[config.mk]
export PLATFORM = ihp-sg13g2
export DESIGN_NAME = alu_cmd_sequencer
export DESIGN_NICKNAME = d
export VERILOG_FILES = /design/src/rtl/alu_pkg.sv /design/src/rtl/alu_cmd_fifo.sv /design/src/rtl/alu_cmd_sequencer.sv
export SDC_FILE = /design/constraint.sdc
export NUM_CORES = 1
export LEC_CHECK = 0
export ABC_AREA = 0
export ABC_CLOCK_PERIOD_IN_PS = 1200
export BUFFER_PORTS_ARGS = -buffer_cell sg13g2_buf_1
export CORE_ASPECT_RATIO = 1.2
export CORE_MARGIN = 25
export CORE_UTILIZATION = 25
export CTS_BUF_LIST = sg13g2_buf_4
export CTS_CLUSTER_DIAMETER = 30
export DETAILED_ROUTE_END_ITERATION = 10
export GPL_TIMING_DRIVEN = 0
export HOLD_SLACK_MARGIN = 0.05
export PLACE_DENSITY = 0.44
export SYNTH_ARGS = -nofsm -noshare
export SYNTH_HDL_FRONTEND = slang
export SYNTH_SLANG_ARGS = --single-unit
[constraint.sdc]
create_clock -name clk -period 1.2 [get_ports clk]
set_input_delay 0.24 -clock clk [delete_from_list [all_inputs] [get_ports clk]]
set_output_delay 0.24 -clock clk [all_outputs]
set_load 0.005 [all_outputs]
[src/rtl/alu_pkg.sv]
// Shared definitions for the ALU command sequencer: opcodes, FSM states and
// response flag bit positions.
package alu_pkg;

  localparam logic [2:0] OP_ADD = 3'b000;
  localparam logic [2:0] OP_SUB = 3'b001;
  localparam logic [2:0] OP_NOT = 3'b010;
  localparam logic [2:0] OP_AND = 3'b011;
  localparam logic [2:0] OP_OR  = 3'b100;
  localparam logic [2:0] OP_XOR = 3'b101;
  localparam logic [2:0] OP_SLT = 3'b110;
  localparam logic [2:0] OP_EQ  = 3'b111;

  typedef enum logic [1:0] {
    IDLE,
    EXEC,
    RESP
  } state_e;

  localparam int unsigned FLG_C = 2;
  localparam int unsigned FLG_V = 1;
  localparam int unsigned FLG_Z = 0;

endpackage

[src/rtl/alu_cmd_fifo.sv]
// Synchronous command FIFO with first-word-fall-through head and occupancy
// count; DEPTH must be a power of two.
module alu_cmd_fifo #(
  parameter int unsigned DEPTH = 4,
  parameter int unsigned WIDTH = 9
) (
  input  logic                       clk,
  input  logic                       rst_n,
  input  logic                       push,
  input  logic [WIDTH-1:0]           din,
  input  logic                       pop,
  output logic [WIDTH-1:0]           dout,
  output logic                       full,
  output logic                       empty,
  output logic [$clog2(DEPTH):0]     count
);

  localparam int unsigned AW = $clog2(DEPTH);
  localparam logic [AW:0] DEPTH_C = (AW+1)'(DEPTH);

  logic [WIDTH-1:0] mem_q [DEPTH];
  logic [AW-1:0]    wr_ptr_q, wr_ptr_d;
  logic [AW-1:0]    rd_ptr_q, rd_ptr_d;
  logic [AW:0]      count_q, count_d;
  logic             do_push, do_pop;

  assign full    = (count_q == DEPTH_C);
  assign empty   = (count_q == '0);
  assign count   = count_q;
  assign dout    = mem_q[rd_ptr_q];
  assign do_push = push && !full;
  assign do_pop  = pop && !empty;

  always_comb begin
    wr_ptr_d = wr_ptr_q;
    rd_ptr_d = rd_ptr_q;
    count_d  = count_q;
    if (do_push) wr_ptr_d = wr_ptr_q + 1'b1;
    if (do_pop)  rd_ptr_d = rd_ptr_q + 1'b1;
    case ({do_push, do_pop})
      2'b10:   count_d = count_q + 1'b1;
      2'b01:   count_d = count_q - 1'b1;
      default: count_d = count_q;
    endcase
  end

  always_ff @(posedge clk) begin
    if (!rst_n) begin
      wr_ptr_q <= '0;
      rd_ptr_q <= '0;
      count_q  <= '0;
    end else begin
      wr_ptr_q <= wr_ptr_d;
      rd_ptr_q <= rd_ptr_d;
      count_q  <= count_d;
    end
  end

  always_ff @(posedge clk) begin
    if (do_push) mem_q[wr_ptr_q] <= din;
  end

endmodule

[src/rtl/alu_cmd_sequencer.sv]
// Issues queued commands to an external 4-bit ALU and returns responses.
// Optional ALU_STICKY_FLAGS_EN adds sticky carry/overflow tracking.
module alu_cmd_sequencer
  import alu_pkg::*;
#(
  parameter int unsigned DEPTH = 4,
  parameter int unsigned W     = 4
) (
  input  logic         clk,
  input  logic         rst_n,
  input  logic         cmd_valid,
  output logic         cmd_ready,
  input  logic [2:0]   cmd_op,
  input  logic         cmd_src,
  input  logic [W-1:0] cmd_imm,
  input  logic         cmd_wb,
  output logic [W-1:0] alu_a,
  output logic [W-1:0] alu_b,
  output logic [2:0]   alu_op,
  input  logic [W-1:0] alu_result,
  input  logic         alu_carry,
  input  logic         alu_overflow,
  input  logic         alu_zero,
  output logic         rsp_valid,
  input  logic         rsp_ready,
  output logic [W-1:0] rsp_result,
  output logic [2:0]   rsp_flags,
  output logic [W-1:0] acc
`ifdef ALU_STICKY_FLAGS_EN
  ,
  input  logic         sticky_clr,
  output logic [1:0]   sticky_flags
`endif
);

  localparam int unsigned CW = 3 + 1 + W + 1;
  localparam int unsigned AW = $clog2(DEPTH);

  logic [CW-1:0] fifo_din, fifo_dout;
  logic          fifo_push, fifo_pop, fifo_full, fifo_empty;
  logic [AW:0]   fifo_count;
  logic [AW+1:0] occ_after_push;

  logic [2:0]    head_op;
  logic          head_src, head_wb;
  logic [W-1:0]  head_imm;
  logic [2:0]    flags_in;

  state_e        state_q, state_d;
  logic [W-1:0]  alu_a_q, alu_a_d, alu_b_q, alu_b_d;
  logic [2:0]    alu_op_q, alu_op_d;
  logic          wb_q, wb_d;
  logic          rsp_valid_q, rsp_valid_d;
  logic [W-1:0]  rsp_result_q, rsp_result_d;
  logic [2:0]    rsp_flags_q, rsp_flags_d;
  logic [W-1:0]  acc_q, acc_d;
  logic          cmd_ready_q, cmd_ready_d;

  assign fifo_din  = {cmd_op, cmd_src, cmd_imm, cmd_wb};
  assign fifo_push = cmd_valid && cmd_ready_q;
  assign head_op   = fifo_dout[CW-1 -: 3];
  assign head_src  = fifo_dout[W+1];
  assign head_imm  = fifo_dout[W:1];
  assign head_wb   = fifo_dout[0];

  alu_cmd_fifo #(
    .DEPTH (DEPTH),
    .WIDTH (CW)
  ) u_fifo (
    .clk   (clk),
    .rst_n (rst_n),
    .push  (fifo_push),
    .din   (fifo_din),
    .pop   (fifo_pop),
    .dout  (fifo_dout),
    .full  (fifo_full),
    .empty (fifo_empty),
    .count (fifo_count)
  );

  // Ready looks only at occupancy plus this cycle's push, so a pop never
  // raises it early; it can only be conservative by one cycle.
  assign occ_after_push = {1'b0, fifo_count} + {{(AW+1){1'b0}}, fifo_push};
  assign cmd_ready_d    = (occ_after_push < (AW+2)'(DEPTH));

  always_comb begin
    flags_in        = '0;
    flags_in[FLG_C] = alu_carry;
    flags_in[FLG_V] = alu_overflow;
    flags_in[FLG_Z] = alu_zero;
  end

  always_comb begin
    state_d      = state_q;
    alu_a_d      = alu_a_q;
    alu_b_d      = alu_b_q;
    alu_op_d     = alu_op_q;
    wb_d         = wb_q;
    rsp_valid_d  = rsp_valid_q;
    rsp_result_d = rsp_result_q;
    rsp_flags_d  = rsp_flags_q;
    acc_d        = acc_q;
    fifo_pop     = 1'b0;
    case (state_q)
      IDLE: begin
        if (!fifo_empty) begin
          fifo_pop = 1'b1;
          state_d  = EXEC;
        end
      end
      EXEC: begin
        rsp_result_d = alu_result;
        rsp_flags_d  = flags_in;
        rsp_valid_d  = 1'b1;
        if (wb_q) acc_d = alu_result;
        state_d = RESP;
      end
      RESP: begin
        if (rsp_ready) begin
          rsp_valid_d = 1'b0;
          if (!fifo_empty) begin
            fifo_pop = 1'b1;
            state_d  = EXEC;
          end else begin
            state_d = IDLE;
          end
        end
      end
      default: state_d = IDLE;
    endcase
    // acc_q is already post-writeback here, so issue never sees a stale value.
    if (fifo_pop) begin
      alu_a_d  = acc_q;
      alu_b_d  = head_src ? acc_q : head_imm;
      alu_op_d = head_op;
      wb_d     = head_wb;
    end
  end

  always_ff @(posedge clk) begin
    if (!rst_n) begin
      state_q      <= IDLE;
      alu_a_q      <= '0;
      alu_b_q      <= '0;
      alu_op_q     <= '0;
      wb_q         <= 1'b0;
      rsp_valid_q  <= 1'b0;
      rsp_result_q <= '0;
      rsp_flags_q  <= '0;
      acc_q        <= '0;
      cmd_ready_q  <= 1'b1;
    end else begin
      state_q      <= state_d;
      alu_a_q      <= alu_a_d;
      alu_b_q      <= alu_b_d;
      alu_op_q     <= alu_op_d;
      wb_q         <= wb_d;
      rsp_valid_q  <= rsp_valid_d;
      rsp_result_q <= rsp_result_d;
      rsp_flags_q  <= rsp_flags_d;
      acc_q        <= acc_d;
      cmd_ready_q  <= cmd_ready_d;
    end
  end

  assign cmd_ready  = cmd_ready_q;
  assign alu_a      = alu_a_q;
  assign alu_b      = alu_b_q;
  assign alu_op     = alu_op_q;
  assign rsp_valid  = rsp_valid_q;
  assign rsp_result = rsp_result_q;
  assign rsp_flags  = rsp_flags_q;
  assign acc        = acc_q;

`ifdef ALU_STICKY_FLAGS_EN
  logic [1:0] sticky_q, sticky_d;

  always_comb begin
    sticky_d = sticky_q;
    if (sticky_clr)
      sticky_d = '0;
    else if (state_q == EXEC)
      sticky_d = sticky_q | {alu_carry, alu_overflow};
  end

  always_ff @(posedge clk) begin
    if (!rst_n) sticky_q <= '0;
    else        sticky_q <= sticky_d;
  end

  assign sticky_flags = sticky_q;
`endif

endmodule

# --- Yosys cells after proc, flatten, opt, wreduce, memory -nomap -nowiden ---
# Memories as Yosys holds them, arrays and structs flattened. A register that Yosys moved wholly into a read port is not among the register bits.
# Index checks and enable logic that the tools add are counted.
totals:
  input_bits: 20
  out_inout_bits: 24
  register_bits: 34
  mem_bits_rw: 36
  mem_count: 1
  word_cells: 54
memory_table:
  columns: ["name", "depth", "width", "rd", "rd_clocked_by_memory_dff", "wr", "line", "text"]
  rows:
  - ["u_fifo.mem_q", 4, 9, 1, 1, 1, "alu_cmd_fifo.sv:21", "logic [WIDTH-1:0] mem_q [DEPTH];"]
op_classes:
  eq_ne: 7
  n_addsub: 5
  reduce_logical: 12
  order_cmp: 1
  n_mux: 15
op_table:
  columns: ["operator", "count"]
  rows:
  - ["2-to-1 mux 2 bit", 4]
  - ["2-to-1 mux 1 bit", 6]
  - ["one-hot mux 2 bit (3 select lines)", 1]
  - ["one-hot mux 3 bit (2 select lines)", 1]
  - ["AND reduction 2 bit", 3]
  - ["adder 2 x 1 -> 2 bit (second input constant)", 2]
  - ["adder 3 x 1 -> 4 bit", 1]
  - ["== test 2 x 1 -> 1 bit (second input constant)", 2]
  - ["== test 2 bit (second input constant)", 2]
  - ["less-than comparator 4 x 3 -> 1 bit (second input constant)", 1]
  - ["2-to-1 mux 4 bit", 1]
  - ["!= test 2 bit (second input constant)", 2]
  - ["one-hot mux 1 bit (2 select lines)", 2]
  - ["nonzero test 2 bit", 2]
  - ["adder 3 x 1 -> 3 bit (second input constant)", 1]
  - ["== test 3 bit (second input constant)", 1]
  - ["logical AND 1 bit", 3]
  - ["logical NOT 3 bit", 1]
  - ["subtractor 3 x 1 -> 3 bit (second input constant)", 1]
  - ["logical NOT 1 bit", 2]
  - ["logical NOT 2 bit", 1]

# --- Depth between registers and ports, before layout ---
# Gate-level depths: netlist (run 1).
depth:
  depth_word: 7
  mapped_depth: 6
  ltp_nobuf: 4

# --- By module ---
# Synthesis (run 1) repeated with hierarchy kept, for this count alone.
unflattened:
  hier_cells: 276
  area_unflattened_um2: 6147.2
by_module_without_submodules:
  columns: ["mod", "cells_each", "area_each_um2", "instances", "seq_area_each_um2"]
  rows:
  - ["alu_cmd_fifo", 147, 3804.8, 1, 2204.5]
  - ["alu_cmd_sequencer", 129, 2342.4, 1, 1322.7]

# --- Worst setup path before layout (run 1) ---
# Ideal clock, no wire load.
synth_timing:
  kind: "input -> register"
  startpoint: "input port cmd_valid"
  endpoint: "memory u_fifo.mem_q[0][0]"
  required_time_ns: 1.078
  setup_time_ns: 0.122
  cell_stages: 5
  setup_slack_ns: 0.257
  t_arrival_ns: 0.821
  path_buffers: 1
  path_cell_list: "nand2_2 > a21o_2 > nor3_2 > buf_8 > mux2_1"
synth_between:
  elab_chain_cells: 4
synth_rtl:
  columns: ["item", "line", "text"]
  rows:
  - ["start, declared", "alu_cmd_sequencer.sv:11", "input logic cmd_valid,"]
  - ["logical AND 1 bit", "alu_cmd_sequencer.sv:60", "assign fifo_push = cmd_valid && cmd_ready_q;"]
  - ["logical AND 1 bit", "alu_cmd_fifo.sv:31", "assign do_push = push && !full;"]
  - ["2-to-1 mux 1 bit", "alu_cmd_fifo.sv:60", "if (do_push) mem_q[wr_ptr_q] <= din;"]
  - ["2-to-1 mux 1 bit (not written as such)", "alu_cmd_fifo.sv:60", null]
  - ["end, declared", "alu_cmd_fifo.sv:21", null]
# Every way passes these cells.

# --- Final worst setup path (run 1) ---
layout_timing:
  startpoint: "register u_fifo.count_q[1] (netlist: u_fifo.count[1])"
  endpoint: "memory u_fifo.mem_q[0][8]"
layout_between:
  elab_chain_cells: 5
layout_rtl:
  columns: ["item", "line", "text"]
  rows:
  - ["start, declared", "alu_cmd_fifo.sv:24", "logic [AW:0] count_q, count_d;"]
  - ["start signal, assigned", "alu_cmd_fifo.sv:55", "count_q <= count_d;"]
  - ["== test 3 bit", "alu_cmd_fifo.sv:27", "assign full = (count_q == DEPTH_C);"]
  - ["logical NOT 1 bit", "alu_cmd_fifo.sv:31", null]
  - ["logical AND 1 bit", "alu_cmd_fifo.sv:31", null]
  - ["2-to-1 mux 1 bit", "alu_cmd_fifo.sv:60", null]
  - ["2-to-1 mux 1 bit (not written as such)", "alu_cmd_fifo.sv:60", null]
# Every way passes these cells.

==> impl_metrics.yaml, run 1 <==
drt:
  drt-initial-drc-count: 74
  metal3_length_microns: 5130
  drcViolationCount: 0
  vias: 2248
  dr.pass1.iters: 4
  wl_per_cell_microns: 26.6
  ant_nets: 0
  wl_metal2_microns: 6190
  vias_per_cell: 5.28
  wl_microns: 11300
  wl_metal4_microns: 5
cells_and_area:
  drive_gt1_frac: 0.127
  nNetsFinal: 440
  final_util: 0.316
  diodes: 0
  area_delta_synth_final_pct: 23.6
  fillers: 1530
die:
  initial_utilization: 0.256
  die_w_microns: 191
  ios: 44
  die_area_sq_um: 41900
  rows: 44
  die_h_microns: 219
  taps: 0
  core-area_sq_um: 23300
logic_synthesis:
  synth-seq-area-share: 0.591
  ys.flop_type: "dfrbpq_1"
  yosys.area.top_type: "dfrbpq_1"
  synth-compound-area-share: 0.0709
  syn_area_sq_um: 5960
  post_synth.cell_area_avg_sq_um: 22.8
  yosys.cell_types.count: 33
  synthTopCellsByArea: "dfrbpq_1 (59%), mux2_1 (11%), mux4_1 (5.7%), a21oi_1 (4.7%), buf_8 (2.8%)"
  synthSimpleGateAreaFrac: 0.112
  synth.area.mux_share: 0.170
  ys_warn_count: 1
  synth_comb_area_leader: "multiplexers"
  synth_cells: 262
  ys_ff_latch: 72
  synth_xor_area_frac: 0.00974
  synth_top_area_frac: 0.591
timing:
  hold_slack_ns: 0.110
  worst_pin_slew_ns: 0.231
  hold_viol: 0
  drv_slew: 0
  finalSetupViolations: 0
  layout_min_cycle_time_ns: 1.13
  rsz0062_at_grt: "no"
  drv_fanout: 1
  setup_tns_ns: 0
  period_share: 0.939
  clock_skew_ns: 0.00768
  fmax_mhz: 888
  max_slew_margin: 0.908
setup_path:
  cp-start-kind: "register"
  crit_fanout: 8
  criticalPathCategory: "reg -> reg"
  regToRegStartpoint: "u_fifo.count[1]$_SDFFE_PN0P_"
  regToRegSetupSlack_ns: 0.07
  required_ns: 1.38
  timing.rr.end: "u_fifo.mem_q[0][8]$_DFFE_PP_"
  worst_ep_arrival_time_ns: 1.30
  cp-startpoint: "u_fifo.count[1]$_SDFFE_PN0P_"
  worst_r2r_path_depth: 6
  crit_end: "u_fifo.mem_q[0][8]$_DFFE_PP_"
  cp-end-kind: "register"
power_and_ir_drop:
  vdd_drop_max_v: 0.00717
  p_per_area_nw_per_um2: 862
  power.leakage_uw: 1.03
  power_uw: 6350
place:
  hpwl_microns: 8580
  port_buffers: 43
  finalWeightedCongestion: 0.522
global_route:
  grt_max_degree: 17
  metal4_usage: 0
  grt_use_total: 0.0382
  grt.metal3_usage: 0.0615
  grtUsagemetal2: 0.0947
  grt_pass1_vias: 2428
  grt_busiest_layer: "Metal2"
  grt_antenna_before_repair: 0
  grt_first_pass_wirelength_microns: 17100
  grt-ovfl-total: 0
outcome:
  violations: "fanout limit"
  outcome: "finished, violations left"
clocking:
  cts_made_buffers: 17
  holdBufCountCts: 0
  clock_latency_ns: 0.30
  htreeDepth: 4
  clockRootBuffer: "buf_4"
  clk_pin_slew_ns: 0.04
  clock-sinks: 72
  cts_max_path_buffers: 2
  tritoncts: "built"
hold_path:
  hp-class: "in -> reg"
job:
  max_cap_violations: 0
## worst min-delay path by stage
| stage | from | end | slack [ns] | depth (start not counted) |
|---|---|---|---|---|
| 2_1_floorplan | alu_a[1]$_SDFFE_PN0P_ | alu_a[1]$_SDFFE_PN0P_ | 0.29 | 2 |
| 3_3_place_gp | rsp_result[0]$_SDFFE_PN0P_ | rsp_result[0]$_SDFFE_PN0P_ | 0.29 | 2 |
| 3_5_place_dp | rsp_flags[0]$_SDFFE_PN0P_ | rsp_flags[0]$_SDFFE_PN0P_ | 0.30 | 2 |
| 4_1_cts | alu_overflow | rsp_flags[1]$_SDFFE_PN0P_ | 0.1 | 3 |
| 5_1_grt | alu_carry | rsp_flags[2]$_SDFFE_PN0P_ | 0.07 | 3 |
| 6_report | alu_overflow | rsp_flags[1]$_SDFFE_PN0P_ | 0.11 | 3 |
## power by group
group	internal, uW	switching [uW]
Clock	535	577
Combinational	710	463
Sequential	3890	172
## what timing repair did
action / CTS / global route
setup endpoints to repair: 46 / 31
setup buffers: 4 / 7
cloned: 0 / 0
gates resized for setup: 18 / 10
pin swaps: 0 / 4
## sequential cells by signal (all words and copies together), names as in the netlist, 3 cells and up, named ones only
name          cells
alu_b             4
rsp_result        4
acc               4
u_fifo.count      3
u_fifo.mem_q     36
alu_a             4
alu_op            3
rsp_flags         3
## cell usage after synthesis (2+ instances only)
| master | instances |
|---|---|
| o21ai_1 | 8 |
| nor3_1 | 2 |
| nand4_1 | 2 |
| buf_1 | 5 |
| nor2b_1 | 5 |
| nor3_2 | 3 |
| xnor2_1 | 3 |
| a21oi_1 | 31 |
| inv_1 | 8 |
| mux4_1 | 9 |
| nand3_1 | 11 |
| mux2_1 | 37 |
| nor2_1 | 7 |
| nand2b_1 | 15 |
| buf_8 | 7 |
| a21o_1 | 2 |
| nand2_1 | 20 |
| dfrbpq_1 | 72 |
## layout by cell type (no fill, tap or decap), types with 2 or more instances in the layout
cell type  instances
mux2_1            37
nand4_1            2
mux4_1             9
nand2b_1          15
nor2b_1            5
buf_8              9
o21ai_1            8
nand2_1           17
dfrbpq_2           4
buf_4             25
nor3_2             3
inv_1             15
nand3_1           11
a21oi_1           31
nor2_1             7
buf_1             62
tiehi             72
nor3_1             2
nand2_2            4
dfrbpq_1          68
buf_2              3
xnor2_1            3
a21o_1             2
## worst max-delay path, stage by stage, from the launching register on
cell and delay [ns]:
dfrbpq_2 0.21, inv_1 0.09, a21o_2 0.20, nor3_2 0.10, buf_8 0.10, buf_4 0.13
mux2_1 0.18
## per-stage QoR
step                      cell area [sq um]  cells  setup WS, ns
after floorplan                        6480    333         0.257
after global routing                   7370    426       0.00328
after CTS                              7270    419        0.0169
final                                  7370    426        0.0733
after global placement                 6790    376       -0.0629
after detailed placement               6890    390        -0.393
## cell type report
class,count,area (sq um),area share
Tie cell,72,523,0.0709
Buffer,14,225,0.0305
Clock buffer,17,247,0.0335
Timing Repair Buffer,68,581,0.0788
Sequential cell,72,3530,0.480
Multi-Input combinational cell,167,2170,0.295
Clock inverter,8,43.5,0.00591
Inverter,8,45.4,0.00615
## kinds of logic (layout without fill, tap and decap cells)
logic type / Yosys count / in the layout
multiplexers: 46 / 46
buffers and inverters: 22 / 115
other: 1 / 72
AO/OA/AOI/OAI: 44 / 44
AND/OR/NAND/NOR: 73 / 73
XOR/XNOR: 4 / 4
flip-flops: 72 / 72
## routing by layer
| layer | part of all wire | vias to the layer above |
|---|---|---|
| Metal5 | 0 | - |
| Metal4 | 0.00044 | 0 |
| Metal3 | 0.45 | 2 |
| Metal2 | 0.55 | 1001 |
| Metal1 | - | 1245 |
No activity file was read; power rests on OpenSTA's default activity.
==> inputs of run 2 (changes only) <==
Settings changed: CELL_PAD_IN_SITES_DETAIL_PLACEMENT from default to 0, CELL_PAD_IN_SITES_GLOBAL_PLACEMENT from default to 2, PLACE_DENSITY 0.44 to 0.56.
==> run 2 against run 1 <==
Compared with the run above: fmax rose by 1.2%; critical endpoint is now u_fifo.mem_q[0][4]$_DFFE_PP_; the run still ends with fanout limit unresolved; first-iteration DRC count down 16%; wire length increased by 6.4%; critical path type unchanged; final area is 0.25% higher; largest power group unchanged; clock power about the same; non-clock buffer count increased by 1; power increased by 0.49%; count of clock-buffer cells in the layout did not move; combinational power barely moved.
==> impl_metrics.yaml, run 2 (synthesis results as in run 1) <==
cells_and_area:
  diodes: 0
  layout_common_cells: "tiehi (72), dfrbpq_1 (68), buf_1 (62), mux2_1 (37), a21oi_1 (31)"
  largest_register_ff_count: 36
  final_common_cell: "tiehi"
  nNetsFinal: 441
  fin_cells: 427
  regMostFlops: "u_fifo.mem_q"
  drive_gt1_frac: 0.124
  area_delta_synth_final_pct: 23.9
die:
  rows: 44
  core-area_sq_um: 23300
  taps: 0
  die_h_microns: 219
  die_area_sq_um: 41900
  initial_utilization: 0.256
  die_w_microns: 191
  ios: 44
place:
  finalWeightedCongestion: 0.511
  pre_cts_ws_ns: -0.351
  port_buffers: 43
  place_inst: 390
  hpwl_microns: 9180
timing:
  fmax_mhz: 898
  layout_min_cycle_time_ns: 1.11
  period_share: 0.928
  clock_skew_ns: 0.00593
  hold_viol: 0
  worst_pin_slew_ns: 0.214
  finalSetupViolations: 0
  drv_slew: 0
  rsz0062_at_grt: "no"
  worst_slack_ns: 0.0862
  drv_fanout: 1
  setup_tns_ns: 0
  max_slew_margin: 0.915
setup_path:
  crit_end: "u_fifo.mem_q[0][4]$_DFFE_PP_"
  criticalPathCategory: "reg -> reg"
  worst_r2r_path_depth: 6
  cp-startpoint: "u_fifo.count[2]$_SDFFE_PN0P_"
  timing.rr.end: "u_fifo.mem_q[0][4]$_DFFE_PP_"
  regToRegSetupSlack_ns: 0.09
  worst_ep_arrival_time_ns: 1.29
  regToRegStartpoint: "u_fifo.count[2]$_SDFFE_PN0P_"
  crit_fanout: 8
  required_ns: 1.38
  cp-start-kind: "register"
  cp-end-kind: "register"
global_route:
  grt_use_total: 0.0411
  grt_first_pass_wirelength_microns: 18300
  grt-ovfl-total: 0
  grt_pass1_vias: 2525
  grt_max_degree: 17
  grt_antenna_before_repair: 0
clocking:
  cts_max_path_buffers: 2
  cts_made_buffers: 17
  clock-sinks: 72
  htreeDepth: 4
  clock_latency_ns: 0.29
  holdBufCountCts: 0
  tritoncts: "built"
  clk_pin_slew_ns: 0.05
  clockRootBuffer: "buf_4"
drt:
  wl_per_cell_microns: 28.2
  dr.pass1.iters: 4
  drt-initial-drc-count: 62
  vias: 2264
  drcViolationCount: 0
  vias_per_cell: 5.30
  wl_microns: 12000
  ant_nets: 0
outcome:
  violations: "fanout limit"
  outcome: "finished, violations left"
job:
  max_cap_violations: 0
power_and_ir_drop:
  p_per_area_nw_per_um2: 864
  power.leakage_uw: 1.02
  vdd_drop_max_v: 0.0106
hold_path:
  hp-class: "in -> reg"
  worstHoldStart: "alu_overflow"
-- run 2: power by group --
part	internal (uW)	switching [uW]
clock	535	588
sequential	3890	179
combinational	726	460
-- run 2: critical path, cell delays in order, from the launching register on --
cell and delay, ns:
dfrbpq_2 0.20, nor2b_2 0.10, a21o_2 0.18, nor3_2 0.10, buf_8 0.10, buf_4 0.13
mux2_1 0.18
-- run 2: worst min-delay path by stage --
stage	endpoint	slack, ns	cells past startpoint
finish	rsp_flags[1]$_SDFFE_PN0P_	0.11	3
global route	rsp_flags[2]$_SDFFE_PN0P_	0.07	3
CTS	rsp_flags[1]$_SDFFE_PN0P_	0.09	3
detailed placement	rsp_flags[2]$_SDFFE_PN0P_	0.29	2
global placement	rsp_result[1]$_SDFFE_PN0P_	0.29	2
floorplan	alu_a[1]$_SDFFE_PN0P_	0.29	2
-- run 2: layout make-up --
type	count	area [sq um]
flip-flops and latches	72	3530
repair buffers	69	608
plain buffers	14	225
clock buffers	17	247
multi-input cells	167	2160
clock inverters	8	43.5
tie cells	72	523
inverters	8	47.2
fillers	1562	15900
-- run 2: timing repair --
| item | CTS | global route |
|---|---|---|
| resized for setup | 20 | 8 |
| gates cloned | 0 | 0 |
| setup endpoints to repair | 47 | 46 |
| setup buffers | 2 | 10 |
| pin swaps | 0 | 4 |
-- run 2: metal layers --
| metal | up-vias | track usage | wire, microns |
|---|---|---|---|
| Metal3 | 10 | 0.0667 | 5390 |
| Metal1 | 1245 | - | - |
| Metal5 | - | 0 | 0 |
| Metal2 | 1009 | 0.101 | 6620 |
| Metal4 | 0 | 0 | 33 |
-- run 2: stage by stage --
stage | utilization | hold WS (ns) | cell area [sq um] | total power, uW
5_1_grt | 0.317 | 0.0672 | 7390 | 6710
3_5_place_dp | 0.296 | 0.294 | 6890 | 5230
2_1_floorplan | - | 0.290 | 6480 | 4880
3_3_place_gp | 0.291 | 0.293 | 6790 | 5170
4_1_cts | 0.312 | 0.0892 | 7270 | 6440
6_report | 0.317 | 0.109 | 7390 | 6380
==> inputs of run 3 (changes only) <==
Settings changed: CORE_ASPECT_RATIO 1.2 to default.
==> run 3 against run 2 <==
Compared with the run above: the run still ends with fanout limit unresolved; combinational power hardly changed; clock skew hardly changed; final area is 0.83% higher; count of clock-buffer cells in the layout stayed put; die area is 0.15% lower; register-to-register slack worse by 0.02 ns; worst hold slack better by 0.0036 ns; sequential share of layout area is 0.42 points lower; critical path depth stayed put; critical endpoint is now u_fifo.mem_q[2][3]$_DFFE_PP_.
==> impl_metrics.yaml, run 3 (synthesis results as in run 1) <==
timing:
  layout_min_cycle_time_ns: 1.13
  drv_fanout: 1
  max_slew_margin: 0.922
  fmax_mhz: 885
  period_share: 0.942
  clock_skew_ns: 0.00544
  hold_slack_ns: 0.113
  hold_viol: 0
  drv_slew: 0
  worst_pin_slew_ns: 0.195
  finalSetupViolations: 0
drt:
  metal3_length_microns: 5780
  wl_microns: 11900
  drt-initial-drc-count: 69
  wl_metal2_microns: 6150
  ant_nets: 0
  vias_per_cell: 5.30
  wl_per_cell_microns: 27.5
  wl_metal4_microns: 3
  dr.pass1.iters: 4
  vias: 2299
  drcViolationCount: 0
setup_path:
  crit_fanout: 8
  criticalPathCategory: "reg -> reg"
  worst_ep_arrival_time_ns: 1.30
  cp-start-kind: "register"
  cp-end-kind: "register"
  required_ns: 1.38
die:
  die_area_sq_um: 41800
  taps: 0
  rows: 40
  core-area_sq_um: 23200
  initial_utilization: 0.257
  die_w_microns: 204
  ios: 44
  die_h_microns: 204
outcome:
  violations: "fanout limit"
  outcome: "finished, violations left"
place:
  finalWeightedCongestion: 0.505
  port_buffers: 43
  hpwl_microns: 9020
global_route:
  grt_first_pass_wirelength_microns: 17700
  grt_antenna_before_repair: 0
  grt-ovfl-total: 0
  grt_max_degree: 17
  grt_use_total: 0.0397
  grt_pass1_vias: 2461
clocking:
  cts_max_path_buffers: 2
  clock-sinks: 72
  clk_pin_slew_ns: 0.05
  cts_made_buffers: 17
  clock_latency_ns: 0.29
  tritoncts: "built"
  htreeDepth: 4
  clockRootBuffer: "buf_4"
power_and_ir_drop:
  vdd_drop_max_v: 0.00966
  internal_power_uw: 5150
  switchingPower_uw: 1220
  power.leakage_uw: 1.01
  power.share.combinational: 0.187
  p_per_area_nw_per_um2: 855
  p_clk_frac: 0.175
  swShare: 0.191
  p_seq_frac: 0.638
job:
  max_cap_violations: 0
cells_and_area:
  diodes: 0
  regMostFlops: "u_fifo.mem_q"
  layout_common_cells: "tiehi (72), dfrbpq_1 (69), buf_1 (68), mux2_1 (37), a21oi_1 (31)"
  final_util: 0.321
  drive_gt1_frac: 0.129
  fillers: 1555
  largest_register_ff_count: 36
  area_delta_synth_final_pct: 24.9
  nNetsFinal: 448
  final_common_cell: "tiehi"
hold_path:
  hp-class: "in -> reg"
-- run 3: critical path: stages (launching register included) --
cell,delay [ns]
dfrbpq_2,0.21
nor2b_2,0.11
a21o_2,0.18
nor3_2,0.11
buf_8,0.11
buf_4,0.12
mux2_1,0.17
-- run 3: path summary, 6_finish.rpt --
check | endpoint | slack [ns] | startpoint | cells after the start
worst max-delay path | u_fifo.mem_q[2][3]$_DFFE_PP_ | 0.07 | u_fifo.count[2]$_SDFFE_PN0P_ | 6
worst min-delay path | rsp_flags[2]$_SDFFE_PN0P_ | 0.11 | alu_carry | 3
worst max register to register | u_fifo.mem_q[2][3]$_DFFE_PP_ | 0.07 | u_fifo.count[2]$_SDFFE_PN0P_ | 6
worst min register to register | rsp_result[3]$_SDFFE_PN0P_ | 0.30 | rsp_result[3]$_SDFFE_PN0P_ | 2
-- run 3: timing repair --
action	CTS	global route
setup buffers	3	16
pin swaps	0	6
hold buffers	0	0
hold endpoints to repair	0	0
gates resized for setup	19	13
setup endpoints to repair	52	45
-- run 3: area by class of cell --
cell class              count  area (sq um)  share of cell area
plain buffers              14           225              0.0302
clock buffers              17           247              0.0331
clock inverters             8          43.5             0.00585
inverters                   8          47.2             0.00633
multi-input cells         167          2170               0.292
flip-flops and latches     72          3530               0.474
tie cells                  72           523              0.0701
repair buffers             76           660              0.0887
-- run 3: metrics by stage --
step / cell area, sq um / TNS, ns / cells / power (uW) / worst slack (ns)
6_report: 7450 / 0 / 434 / 6370 / 0.0702
3_3_place_gp: 6790 / -1.44 / 376 / 5170 / -0.0877
4_1_cts: 7270 / 0 / 418 / 6400 / 0.00535
5_1_grt: 7450 / -0.0543 / 434 / 6680 / -0.0143
2_1_floorplan: 6480 / 0 / 333 / 4880 / 0.257
3_5_place_dp: 6890 / -15.00 / 390 / 5220 / -0.389
-- run 3: routing by layer --
metal | global-route usage | vias up | share of wire
Metal1 | - | 1259 | -
Metal2 | 0.0907 | 1038 | 0.52
Metal3 | 0.0699 | 2 | 0.48
Metal4 | 0 | 0 | 0.00025
Metal5 | 0 | - | 0
-- run 3: power by group through the flow --
stage          clock (uW)  combinational, uW  sequential, uW
2_1_floorplan           0                827            4060
3_3_place_gp            0               1060            4110
3_5_place_dp            0               1110            4110
4_1_cts              1170               1170            4070
5_1_grt              1270               1310            4100
6_report             1120               1190            4060
